## src/rtl/hazard_scoreboard_if.sv

```systemverilog
// Interface between the D-stage issue logic and the hazard scoreboard.
// The master drives the D-stage request; the slave returns stall and per-stage write state.
interface hazard_scoreboard_if #(
   parameter int TNEW_W      = 2,
   parameter int STALL_CNT_W = 32
);
   logic [4:0]             D_A;
   logic [TNEW_W-1:0]      D_Tnew;
   logic [4:0]             D_rs_ad;
   logic [4:0]             D_rt_ad;
   logic [TNEW_W-1:0]      D_rs_Tuse;
   logic [TNEW_W-1:0]      D_rt_Tuse;
   logic                   D_rs_used;
   logic                   D_rt_used;
   logic                   ext_stall;
   logic                   E_flush;
   logic                   stall;
   logic [4:0]             E_A;
   logic [4:0]             M_A;
   logic [4:0]             W_A;
   logic [TNEW_W-1:0]      E_Tnew;
   logic [TNEW_W-1:0]      M_Tnew;
   logic                   E_ready;
   logic                   M_ready;
   logic                   W_ready;
   logic [STALL_CNT_W-1:0] stall_cnt;

   modport master (
      output D_A, D_Tnew, D_rs_ad, D_rt_ad, D_rs_Tuse, D_rt_Tuse,
             D_rs_used, D_rt_used, ext_stall, E_flush,
      input  stall, E_A, M_A, W_A, E_Tnew, M_Tnew,
             E_ready, M_ready, W_ready, stall_cnt
   );

   modport slave (
      input  D_A, D_Tnew, D_rs_ad, D_rt_ad, D_rs_Tuse, D_rt_Tuse,
             D_rs_used, D_rt_used, ext_stall, E_flush,
      output stall, E_A, M_A, W_A, E_Tnew, M_Tnew,
             E_ready, M_ready, W_ready, stall_cnt
   );
endinterface

```

## src/rtl/hazard_scoreboard.sv

```systemverilog
// Tracks destination/Tnew of the E, M, W stage writes and raises the D-stage Tuse/Tnew stall.
// Optional stall statistics counter enabled by defining SB_STALL_STAT_EN.
module hazard_scoreboard #(
   parameter int TNEW_W      = 2,
   parameter int STALL_CNT_W = 32
) (
   input  logic               clk,
   input  logic               reset_n,
   hazard_scoreboard_if.slave sb
);
   logic [4:0]        r_e_a, r_m_a, r_w_a;
   logic [TNEW_W-1:0] r_e_tnew, r_m_tnew, r_w_tnew;
   logic              w_hazard_rs, w_hazard_rt, w_stall, w_bubble;
   logic [TNEW_W-1:0] w_d_tnew;

   function automatic logic [TNEW_W-1:0] sat_dec(input logic [TNEW_W-1:0] x);
      return (x == '0) ? '0 : x - TNEW_W'(1);
   endfunction

   // A younger E entry never masks an older M entry for the same register.
   assign w_hazard_rs = sb.D_rs_used && (sb.D_rs_ad != 5'd0) &&
                        (((sb.D_rs_ad == r_e_a) && (r_e_tnew > sb.D_rs_Tuse)) ||
                         ((sb.D_rs_ad == r_m_a) && (r_m_tnew > sb.D_rs_Tuse)));
   assign w_hazard_rt = sb.D_rt_used && (sb.D_rt_ad != 5'd0) &&
                        (((sb.D_rt_ad == r_e_a) && (r_e_tnew > sb.D_rt_Tuse)) ||
                         ((sb.D_rt_ad == r_m_a) && (r_m_tnew > sb.D_rt_Tuse)));

   assign w_stall  = w_hazard_rs | w_hazard_rt | sb.ext_stall;
   assign w_bubble = w_stall | sb.E_flush;
   assign w_d_tnew = (sb.D_A == 5'd0) ? '0 : sb.D_Tnew;

   always_ff @(posedge clk or negedge reset_n) begin
      if (!reset_n) begin
         r_e_a    <= '0;
         r_m_a    <= '0;
         r_w_a    <= '0;
         r_e_tnew <= '0;
         r_m_tnew <= '0;
         r_w_tnew <= '0;
      end else begin
         // NOTE: non-blocking assignments let every stage shift from the old values in one edge.
         r_w_a    <= r_m_a;
         r_w_tnew <= sat_dec(r_m_tnew);
         r_m_a    <= r_e_a;
         r_m_tnew <= sat_dec(r_e_tnew);
         if (w_bubble) begin
            r_e_a    <= '0;
            r_e_tnew <= '0;
         end else begin
            r_e_a    <= sb.D_A;
            r_e_tnew <= w_d_tnew;
         end
      end
   end

   assign sb.stall   = w_stall;
   assign sb.E_A     = r_e_a;
   assign sb.M_A     = r_m_a;
   assign sb.W_A     = r_w_a;
   assign sb.E_Tnew  = r_e_tnew;
   assign sb.M_Tnew  = r_m_tnew;
   assign sb.E_ready = (r_e_a != 5'd0) && (r_e_tnew == '0);
   assign sb.M_ready = (r_m_a != 5'd0) && (r_m_tnew == '0);
   assign sb.W_ready = (r_w_a != 5'd0) && (r_w_tnew == '0);

`ifdef SB_STALL_STAT_EN
   logic [STALL_CNT_W-1:0] r_stall_cnt;

   always_ff @(posedge clk or negedge reset_n) begin
      if (!reset_n) begin
         r_stall_cnt <= '0;
      end else if (w_stall && (r_stall_cnt != '1)) begin
         r_stall_cnt <= r_stall_cnt + STALL_CNT_W'(1);
      end
   end

   assign sb.stall_cnt = r_stall_cnt;
`else
   assign sb.stall_cnt = {STALL_CNT_W{1'b0}};
`endif
endmodule

```

## src/flat_wrapper.sv

```systemverilog
// flat-port wrapper written by rule: the top's interface ports become plain ports
module hazard_scoreboard_flat 
#(
   parameter int TNEW_W      = 2,
   parameter int STALL_CNT_W = 32
)
  (clk, reset_n, sb_D_A, sb_D_Tnew, sb_D_rs_ad, sb_D_rt_ad, sb_D_rs_Tuse, sb_D_rt_Tuse, sb_D_rs_used, sb_D_rt_used, sb_ext_stall, sb_E_flush, sb_stall, sb_E_A, sb_M_A, sb_W_A, sb_E_Tnew, sb_M_Tnew, sb_E_ready, sb_M_ready, sb_W_ready, sb_stall_cnt);
  hazard_scoreboard_if #(.TNEW_W(TNEW_W), .STALL_CNT_W(STALL_CNT_W)) sb_i ();
  input  logic clk;
  input  logic reset_n;
  input wire logic [$bits(sb_i.D_A)-1:0] sb_D_A;
  input wire logic [$bits(sb_i.D_Tnew)-1:0] sb_D_Tnew;
  input wire logic [$bits(sb_i.D_rs_ad)-1:0] sb_D_rs_ad;
  input wire logic [$bits(sb_i.D_rt_ad)-1:0] sb_D_rt_ad;
  input wire logic [$bits(sb_i.D_rs_Tuse)-1:0] sb_D_rs_Tuse;
  input wire logic [$bits(sb_i.D_rt_Tuse)-1:0] sb_D_rt_Tuse;
  input wire logic [$bits(sb_i.D_rs_used)-1:0] sb_D_rs_used;
  input wire logic [$bits(sb_i.D_rt_used)-1:0] sb_D_rt_used;
  input wire logic [$bits(sb_i.ext_stall)-1:0] sb_ext_stall;
  input wire logic [$bits(sb_i.E_flush)-1:0] sb_E_flush;
  output wire logic [$bits(sb_i.stall)-1:0] sb_stall;
  output wire logic [$bits(sb_i.E_A)-1:0] sb_E_A;
  output wire logic [$bits(sb_i.M_A)-1:0] sb_M_A;
  output wire logic [$bits(sb_i.W_A)-1:0] sb_W_A;
  output wire logic [$bits(sb_i.E_Tnew)-1:0] sb_E_Tnew;
  output wire logic [$bits(sb_i.M_Tnew)-1:0] sb_M_Tnew;
  output wire logic [$bits(sb_i.E_ready)-1:0] sb_E_ready;
  output wire logic [$bits(sb_i.M_ready)-1:0] sb_M_ready;
  output wire logic [$bits(sb_i.W_ready)-1:0] sb_W_ready;
  output wire logic [$bits(sb_i.stall_cnt)-1:0] sb_stall_cnt;
  assign sb_i.D_A = sb_D_A;
  assign sb_i.D_Tnew = sb_D_Tnew;
  assign sb_i.D_rs_ad = sb_D_rs_ad;
  assign sb_i.D_rt_ad = sb_D_rt_ad;
  assign sb_i.D_rs_Tuse = sb_D_rs_Tuse;
  assign sb_i.D_rt_Tuse = sb_D_rt_Tuse;
  assign sb_i.D_rs_used = sb_D_rs_used;
  assign sb_i.D_rt_used = sb_D_rt_used;
  assign sb_i.ext_stall = sb_ext_stall;
  assign sb_i.E_flush = sb_E_flush;
  assign sb_stall = sb_i.stall;
  assign sb_E_A = sb_i.E_A;
  assign sb_M_A = sb_i.M_A;
  assign sb_W_A = sb_i.W_A;
  assign sb_E_Tnew = sb_i.E_Tnew;
  assign sb_M_Tnew = sb_i.M_Tnew;
  assign sb_E_ready = sb_i.E_ready;
  assign sb_M_ready = sb_i.M_ready;
  assign sb_W_ready = sb_i.W_ready;
  assign sb_stall_cnt = sb_i.stall_cnt;
  hazard_scoreboard #(.TNEW_W(TNEW_W), .STALL_CNT_W(STALL_CNT_W)) u_core (.clk(clk), .reset_n(reset_n), .sb(sb_i));
endmodule
```

## config.mk

```make
export PLATFORM = asap7
export DESIGN_NAME = hazard_scoreboard_flat
export DESIGN_NICKNAME = d
export VERILOG_FILES = /design/src/rtl/hazard_scoreboard_if.sv /design/src/rtl/hazard_scoreboard.sv /design/src/flat_wrapper.sv
export SDC_FILE = /design/constraint.sdc
export NUM_CORES = 1
export LEC_CHECK = 0
export ABC_CLOCK_PERIOD_IN_PS = 256
export CORE_UTILIZATION = 53
export CORNER = TC
export DETAILED_ROUTE_END_ITERATION = 6
export DONT_BUFFER_PORTS = 1
export GPL_ROUTABILITY_DRIVEN = 1
export HOLD_SLACK_MARGIN = 6.0
export PLACE_DENSITY = 0.73
export RECOVER_POWER = 100
export SLEW_MARGIN = 10
export SYNTH_ARGS = -nofsm -noshare
export SYNTH_HDL_FRONTEND = slang
export SYNTH_SLANG_ARGS = --single-unit
```

## constraint.sdc

```tcl
# times in ps, capacitances in fF
create_clock -name clk -period 256 [get_ports clk]
set_clock_uncertainty 20 [all_clocks]
set_input_delay 38.4 -clock clk [delete_from_list [all_inputs] [get_ports clk]]
set_output_delay 38.4 -clock clk [all_outputs]
set_load 1 [all_outputs]
```

==> results.yml, run 1 <==
synth:
  synthesis.area_um2: 19.0
  synth_cell_types: 22
  synth_compound_area_share_pct: 9.62
  syn_area_per_cell_um2: 0.139
  ys_seq_area_share_pct: 42.0
  ys_ff_latch: 21
  synth_comb_area_leader: "buffers and inverters"
  syn_inst: 136
  yosys.area_share.xor_xnor_pct: 17.5
  synth_fa_ha_area_share_pct: 0
  async_flop_share_pct: 100
  synth-main-ff-cell: "DFFASRHQNx1"
  synth-simple-area-share_pct: 13.0
  yosys_warnings: 1
route:
  wirelength_um: 425
  viasPerCell: 5.49
  drc: 0
  antenna_left: 0
  num_vias: 1335
  drt_pass1_iterations: 3
  drt-initial-drc-count: 14
  wl_per_cell_um: 1.75
worst_setup_path:
  r2r-end: "u_core.sb.E_A[2]"
  crit_fanout: 3
  critical_path_buf_inv_count: 1
  rrSetupSlack_ps: -47
  end_kind: "output pin"
  critPathSlowestCell: "DFFASRHQNx1"
  crit_required_ps: 198
  cp.arrival_ps: 278
  r2r_cells: 7
  crit_type: "reg -> out"
  cpPeakStageDelay_ps: 82
  worstSetupStartpointType: "register"
  path_cells: "XNOR2x1, OR5x1, OAI22x1, AOI221x1, INVx2"
  critPathTopFamily: "flip-flops"
  reg2reg_from: "u_core.sb.E_A[4]"
layout:
  n_antenna_cell: 0
  drive_above_1_share_pct: 39.8
  layout_common_cells: "40 x BUFx2, 32 x TIELOx1, 21 x DFFASRHQNx1, 21 x TIEHIx1, 20 x INVx1"
  nFillCells: 177
  layout_commonest_cell: "BUFx2"
  multi_input_comb_area_um2: 7.60
  ff_latch_area_um2: 7.96
  area_growth_pct: 25.5
  nNetsFinal: 229
power_and_ir_drop:
  p_per_area_nw_per_um2: 7130
  peakVddDrop_uv: 2530
  power_leakage_uw: 0.0147
min_path:
  min_path_type: "in -> async"
placement:
  preCtsSetupSlack_ps: -42.5
  dp_hpwl_um: 342
  routabilityCongestion: 0.537
  port_buffers: 0
timing:
  finalCriticalPeriod_ps: 336
  slew_viol_final: 0
  rsz0062_at_grt: "yes"
  fin_crit_sh_pct: 131
  hold_viol: 0
  timing.fmax_ghz: 2.97
  worstMarginPinSlew_ps: 88.2
  tns_ps: -461
  setup_viol: 10
  slew_headroom_pct: 72.4
  layout_setup_ws_ps: -80.2
floorplanning:
  initial_core_util_pct: 56.3
  ios: 82
  die_w_um: 7.98
  core_um2: 33.7
  rows: 21
  dieArea_um2: 63.7
  die_h_um: 7.98
clock_tree:
  htree_levels: 1
  cts_tree: "done"
  cts_inserted_buffers: 3
  insertion_delay_ps: 48
  cts_root_buf: "BUFx2"
  clock_path_buffers: 2
  clkSlewWorstSetupHoldPaths_ps: 37
  cts.sinks: 21
outcome:
  status: "complete, but fails checks"
  violations: "setup timing"
global_routing:
  grt_first_pass_wirelength_um: 664
  grt_usage_pct: 8.35
  grt_pass1_vias: 1306
  grt_max_degree: 22
  grt_overflow: 0
flow_run:
  drv_cap: 0
[stage by stage]
stage	instances	instance area, um2	utilization [%]	total power [uW]	hold slack, ps
floorplan	187	21.2	-	105	-2.76
global placement	210	21.2	63.0	102	-2.31
detailed placement	210	21.2	63.0	103	-2.45
CTS	242	23.9	71.0	169	7.98
global route	243	23.8	70.6	174	6.94
finish	243	23.8	70.6	170	8.14
[Yosys cell counts, types with 2 or more instances]
cell	instances	share of area, %
OAI22x1	2	1.5
INVx1	21	4.8
OR4x1	4	2.2
OR3x1	2	0.92
AND2x2	2	0.92
NOR2x1	2	0.92
DFFASRHQNx1	21	42
BUFx2	32	12
OA22x2	2	1.5
OA211x2	3	1.8
AO21x1	2	0.92
OR5x1	6	3.7
XNOR2x2	13	11
AND4x2	2	1.2
XNOR2x1	7	6.5
AND3x2	5	2.7
OA21x2	5	2.7
[report_power, final]
part,internal [uW],switching [uW]
registers,62.8,3.01
clock network,28.5,30.1
logic,24.1,21.1
total,115,54.2
[worst min-delay path: stages]
cell,delay [ps]
BUFx2,14
BUFx2,16
BUFx2,47
[worst max-delay path by stage]
stage | cells past startpoint | slack [ps] | end | start
floorplan | 5 | -30 | sb_stall | u_core.sb.E_A[1]
global placement | 6 | -39 | u_core.sb.E_A[2] | u_core.sb.M_A[2]
detailed placement | 6 | -42 | u_core.sb.E_A[0] | u_core.sb.E_A[1]
CTS | 5 | -75 | sb_stall | u_core.sb.E_A[3]
global route | 5 | -86 | sb_stall | u_core.sb.E_A[3]
finish | 5 | -80 | sb_stall | u_core.sb.E_A[3]
[repair_timing]
item                                    4_1_cts  5_1_grt
setup buffers                                 2        2
endpoints found under the setup margin       11       11
hold endpoints to repair                     28        0
hold buffers                                 26        0
pin swaps                                    11        3
gates resized for setup                      10        1
[registers in the layout, indices dropped and copies added (netlist names)]
register,flops
u_core.sb.W_A,5
u_core.sb.E_Tnew,2
u_core.sb.M_Tnew,2
u_core.sb.E_A,5
u_core.r_w_tnew,2
u_core.sb.M_A,5
[final cells by class]
cell class / instances / share of cell area (%)
timing repair buffer: 42 / 13.7
tap: 42 / 5.15
multi-input combinational: 59 / 31.9
tie: 53 / 9.75
clock buffer: 4 / 1.78
sequential: 21 / 33.5
inverter: 22 / 4.23
[cell families after synthesis]
kind of cell | Yosys count
buf+inv | 54
compound gates | 15
other cells | 2
xor+xnor | 20
flops | 21
simple gates | 24
[layer usage]
metal  vias up  global-route usage, %  wire, um
M6           0                      0         0
M1         481                      -         -
M4          56                   5.26        65
M2         646                   13.6       106
M7           -                      0         0
M5           0                   3.85        41
M3         152                   18.3       211
Note: power is estimated with default switching activity, not from simulation.
==> run 2: changes to the inputs <==
--- a/config.mk
+++ b/config.mk
@@ -5,14 +5,14 @@
 export SDC_FILE = /design/constraint.sdc
 export NUM_CORES = 1
 export LEC_CHECK = 0
-export ABC_CLOCK_PERIOD_IN_PS = 256
+export ABC_CLOCK_PERIOD_IN_PS = 340
 export CORE_UTILIZATION = 53
 export CORNER = TC
 export DETAILED_ROUTE_END_ITERATION = 6
 export DONT_BUFFER_PORTS = 1
 export GPL_ROUTABILITY_DRIVEN = 1
 export HOLD_SLACK_MARGIN = 6.0
-export PLACE_DENSITY = 0.73
+export PLACE_DENSITY = 0.71
 export RECOVER_POWER = 100
 export SLEW_MARGIN = 10
 export SYNTH_ARGS = -nofsm -noshare
==> constraint.sdc (replaced) <==
# times in ps, capacitances in fF
create_clock -name clk -period 340 [get_ports clk]
set_clock_uncertainty 20 [all_clocks]
set_input_delay 51 -clock clk [delete_from_list [all_inputs] [get_ports clk]]
set_output_delay 51 -clock clk [all_outputs]
set_load 1 [all_outputs]
==> run 2 against run 1 <==
The run still ends with setup timing unresolved. Utilization fell by 5.1 points. Worst hold slack improved by 2.1 ps. Worst setup slack better by 80 ps. Cell area is 7.2% lower. Wire length down 8.0%. Die area unchanged. Sequential share of layout area increased by 2.6 points. Clock power shrank 43%. Non-clock buffer count down 19. Power fell by 34%.
==> results.yml, run 2 (synthesized netlist as in run 1, its figures left out) <==
worst_setup_path:
  cp.arrival_ps: 270
  crit_required_ps: 269
  crit_type: "reg -> out"
  rrSetupSlack_ps: 16
  r2r-end: "u_core.sb.E_A[4]"
  reg2reg_from: "u_core.sb.E_A[0]"
  worstSetupStartpointType: "register"
  end_kind: "output pin"
  r2r_cells: 8
  crit_fanout: 3
power_and_ir_drop:
  power_leakage_uw: 0.0125
  p_per_area_nw_per_um2: 5100
  power.internal_uw: 74.3
  p_seq_share_pct: 44.0
  swShare_pct: 33.9
  peakVddDrop_uv: 1840
  clkPwrFrac_pct: 29.7
  combinationalPowerShare_pct: 26.3
  power.switching_uw: 38.2
min_path:
  min_from: "sb_D_A[0]"
  hold_depth: 3
  min_path_type: "in -> reg"
  hold_end: "u_core.sb.E_A[0]"
floorplanning:
  die_w_um: 7.98
  dieArea_um2: 63.7
  core_um2: 33.7
  ios: 82
  rows: 21
  initial_core_util_pct: 56.3
  die_h_um: 7.98
layout:
  ff_latch_area_um2: 7.96
  nNetsFinal: 210
  finish.instance_area_um2: 22.1
  multi_input_comb_area_um2: 7.60
  layout_commonest_cell: "TIELOx1"
  nFillCells: 189
  n_antenna_cell: 0
  drive_above_1_share_pct: 33.0
  fin_util_pct: 65.5
  layout_common_cells: "32 x TIELOx1, 26 x BUFx2, 21 x INVx1, 21 x DFFASRHQNx1, 21 x TIEHIx1"
  area_growth_pct: 16.4
global_routing:
  grt_first_pass_wirelength_um: 612
  grt_overflow: 0
  grt_pass1_vias: 1258
  grt_usage_pct: 7.58
  grtUsagem4_pct: 4.82
  use_m2_pct: 11.8
  grt-busiest-layer: "M3"
  grtUsagem3_pct: 17.0
  grt_max_degree: 22
clock_tree:
  insertion_delay_ps: 47
  cts_root_buf: "BUFx2"
  htree_levels: 1
  clkSlewWorstSetupHoldPaths_ps: 37
  cts_inserted_buffers: 3
  cts_resized: 0
  clock_path_buffers: 2
  cts.sinks: 21
  cts_tree: "done"
flow_run:
  drv_cap: 0
timing:
  finalCriticalPeriod_ps: 341
  timing.fmax_ghz: 2.94
  fin_crit_sh_pct: 100
  worstMarginPinSlew_ps: 87.7
  slew_headroom_pct: 72.6
  setup_viol: 1
  slew_viol_final: 0
  rsz0062_at_grt: "yes"
  layout_setup_ws_ps: -0.647
  hold_viol: 0
route:
  drt-initial-drc-count: 37
  num_vias: 1268
  wl_per_cell_um: 1.75
  viasPerCell: 5.66
  wirelength_um: 391
  antenna_left: 0
  drc: 0
  drt_pass1_iterations: 4
placement:
  port_buffers: 0
  placed_cell_area_um2: 20.5
  dp_hpwl_um: 334
  routabilityCongestion: 0.552
outcome:
  status: "complete, but fails checks"
  violations: "setup timing"
[run 2: metal layers]
layer / share of wire [%] / wire length, um
M7: 0 / 0
M2: 23 / 91
M5: 9.0 / 35
M6: 0 / 0
M3: 51 / 201
M4: 16 / 63
[run 2: worst max-delay path, stage by stage (launching register included)]
cell and delay [ps]:
DFFASRHQNx1 74, XNOR2x2 40, OR5x1 51, OAI22x1 16
AOI221x1 26, INVx2 14
[run 2: worst max-delay path by stage]
stage / endpoint / depth (start not counted) / slack (ps) / startpoint
after floorplan: sb_stall / 5 / 37 / u_core.sb.M_Tnew[0]
after global placement: sb_stall / 5 / 47 / u_core.sb.E_A[0]
after detailed placement: sb_stall / 5 / 45 / u_core.sb.E_A[0]
after CTS: sb_stall / 5 / -1 / u_core.sb.E_A[0]
after global routing: sb_stall / 5 / -10 / u_core.sb.E_A[0]
final: sb_stall / 5 / -0.6 / u_core.sb.E_A[0]
[run 2: final cells by class]
| type | count | share of cell area [%] |
|---|---|---|
| clock buffer | 4 | 1.32 |
| inverter | 22 | 4.43 |
| multi-input combinational | 59 | 34.4 |
| sequential | 21 | 36.1 |
| tap | 42 | 5.55 |
| tie | 53 | 10.5 |
| timing repair buffer | 23 | 7.67 |
[run 2: power groups by stage]
| stage | Combinational [uW] | Sequential (uW) | Clock [uW] |
|---|---|---|---|
| after floorplan | 27.6 | 51.5 | 0 |
| after global placement | 24.6 | 51.1 | 0 |
| after detailed placement | 24.8 | 51.2 | 0 |
| after CTS | 29.2 | 49.6 | 33.4 |
| after global routing | 31.2 | 49.7 | 35.5 |
| final | 29.6 | 49.5 | 33.4 |
[run 2: what timing repair did]
item | in CTS | in global routing
pin swaps | 1 | 0
setup buffers | 1 | 0
hold endpoints to repair | 28 | 3
setup endpoints to repair | 1 | 1
hold buffers | 16 | 1
[run 2: per-stage QoR]
| stage | setup slack [ps] | power (uW) | instances | hold slack [ps] | TNS [ps] |
|---|---|---|---|---|---|
| 2_1_floorplan | 36.7 | 79.1 | 187 | 9.84 | 0 |
| 3_3_place_gp | 47.0 | 75.7 | 202 | 10.3 | 0 |
| 3_5_place_dp | 45.2 | 76.0 | 202 | 10.3 | 0 |
| 4_1_cts | -1.50 | 112 | 223 | 6.68 | -1.50 |
| 5_1_grt | -10.0 | 116 | 224 | 8.79 | -10.0 |
| 6_report | -0.647 | 113 | 224 | 10.3 | -0.647 |
==> run 3: changes to the inputs <==
--- a/config.mk
+++ b/config.mk
@@ -12,7 +12,8 @@
 export DONT_BUFFER_PORTS = 1
 export GPL_ROUTABILITY_DRIVEN = 1
 export HOLD_SLACK_MARGIN = 6.0
-export PLACE_DENSITY = 0.71
+export MAX_ROUTING_LAYER = M5
+export PLACE_DENSITY = 0.82
 export RECOVER_POWER = 100
 export SLEW_MARGIN = 10
 export SYNTH_ARGS = -nofsm -noshare
==> run 3 against run 2 <==
Final cell count up 0.45%. Sequential cell count unchanged. Wire length down 2.0%. Worst setup slack worse by 2.2 ps. Clock power about the same. Sequential share of layout area down 0.12 points. Register-to-register slack about the same. Largest power group unchanged. The flow still finishes with violations (setup timing). Non-clock buffer count up 1. Worst hold slack worse by 0.35 ps. Combinational power about the same.
==> results.yml, run 3 (synthesized netlist as in run 1, its figures left out) <==
power_and_ir_drop:
  clkPwrFrac_pct: 29.6
  p_per_area_nw_per_um2: 5090
  peakVddDrop_uv: 1640
  p_total_uw: 113
  combinationalPowerShare_pct: 26.4
  p_seq_share_pct: 44.0
  power.switching_uw: 38.1
  power_leakage_uw: 0.0125
  power.internal_uw: 74.5
  swShare_pct: 33.8
timing:
  setup_viol: 1
  worstMarginPinSlew_ps: 52.0
  timing.fmax_ghz: 2.92
  fin_crit_sh_pct: 101
  hold_viol: 0
  finalCriticalPeriod_ps: 343
  whs_ps: 9.92
  slew_viol_final: 0
  slew_headroom_pct: 83.7
  rsz0062_at_grt: "yes"
  layout_setup_ws_ps: -2.82
clock_tree:
  insertion_delay_ps: 47
  clock_path_buffers: 2
  clkSlewWorstSetupHoldPaths_ps: 35
  cts_inserted_buffers: 3
  cts.sinks: 21
  cts_root_buf: "BUFx2"
  cts_tree: "done"
  htree_levels: 1
  cts_resized: 0
placement:
  routabilityCongestion: 0.618
  preCtsSetupSlack_ps: 46.1
  dp_hpwl_um: 324
  port_buffers: 0
floorplanning:
  initial_core_util_pct: 56.3
  ios: 82
  die_w_um: 7.98
  rows: 21
  dieArea_um2: 63.7
  core_um2: 33.7
  die_h_um: 7.98
worst_setup_path:
  crit_fanout: 3
  end_kind: "output pin"
  worstSetupStartpointType: "register"
  reg2reg_from: "u_core.sb.M_A[0]"
  crit_type: "reg -> out"
  path_cells: "XNOR2x2, OR5x1, OAI22x1, AOI221x1, INVx2"
  cpPeakStageDelay_ps: 76
  critPathSlowestCell: "DFFASRHQNx1"
  crit_start: "u_core.sb.M_A[0]"
  cp.arrival_ps: 272
  crit_required_ps: 269
layout:
  nFillCells: 171
  n_antenna_cell: 0
  area_growth_pct: 16.8
  nNetsFinal: 211
  layout_commonest_cell: "TIELOx1"
  drive_above_1_share_pct: 33.3
  layout_common_cells: "32 x TIELOx1, 27 x BUFx2, 21 x INVx1, 21 x DFFASRHQNx1, 21 x TIEHIx1"
global_routing:
  grt_pass1_vias: 1300
  grt_max_degree: 13
  grt_usage_pct: 10.1
  grt_overflow: 0
  grt_first_pass_wirelength_um: 620
outcome:
  violations: "setup timing"
  status: "complete, but fails checks"
flow_run:
  drv_cap: 0
route:
  drt-initial-drc-count: 26
  drt_pass1_iterations: 2
  viasPerCell: 5.54
  drc: 0
  wl_per_cell_um: 1.70
  wirelength_um: 383
  num_vias: 1247
  antenna_left: 0
min_path:
  min_path_type: "in -> async"
run 3: changes by cell type in the layout (fill, tap and decap cells not counted):
cell,before,now
BUFx2,26,27
run 3: worst max-delay path: cells and delay by family, from the launching register on:
kind	cells	cell delay, ps
flops	1	76
compound gates	2	44
buf+inv	1	15
simple gates	1	49
xor+xnor	1	40
run 3: path summary, 6_finish.rpt:
check	to	slack, ps	cells past startpoint
hold reg to reg	u_core.sb.M_A[0]	50	1
setup reg to reg	u_core.sb.E_A[4]	16	8
max in group asynchronous	u_core.r_w_tnew[0]	224	4
min in group clk	u_core.sb.E_A[2]	10	3
setup / recovery	sb_stall	-3	5
hold / removal	u_core.sb.E_A[3]	10	3
run 3: cell type report:
type,instances,area (um2),area share [%]
clock buffer,4,0.292,1.32
inverter,22,0.977,4.41
multi-input combinational,59,7.60,34.3
sequential,21,7.96,36.0
tap,42,1.22,5.53
tie,53,2.32,10.5
timing repair buffer,24,1.76,7.97
run 3: stage by stage:
stage | area, um2 | cells | TNS (ps) | util (%)
floorplan | 21.2 | 187 | 0 | -
global placement | 20.5 | 202 | 0 | 60.9
detailed placement | 20.5 | 202 | 0 | 60.9
CTS | 22.2 | 225 | -3.48 | 65.9
global route | 22.1 | 225 | -15.0 | 65.7
finish | 22.1 | 225 | -2.82 | 65.7
run 3: power by group through the flow:
| stage | Combinational (uW) | Sequential, uW | Clock, uW |
|---|---|---|---|
| 2_1_floorplan | 27.6 | 51.5 | 0 |
| 3_3_place_gp | 24.7 | 51.1 | 0 |
| 3_5_place_dp | 24.8 | 51.2 | 0 |
| 4_1_cts | 29.6 | 49.6 | 33.8 |
| 5_1_grt | 31.6 | 49.7 | 36.5 |
| 6_report | 29.8 | 49.5 | 33.3 |
run 3: metal layers:
| metal | global-route usage [%] | vias to the layer above | wire length (um) |
|---|---|---|---|
| M7 | - | - | 0 |
| M6 | - | 0 | 0 |
| M5 | 4.45 | 0 | 38 |
| M4 | 4.82 | 46 | 57 |
| M3 | 16.4 | 130 | 186 |
| M2 | 12.6 | 624 | 100 |
| M1 | - | 447 | - |
run 3: what timing repair did:
item | CTS | global route
pin swaps | 1 | 0
setup endpoints to repair | 1 | 1
setup buffers | 1 | 0
gates cloned | 0 | 0
hold endpoints to repair | 28 | 0
hold buffers | 18 | 0
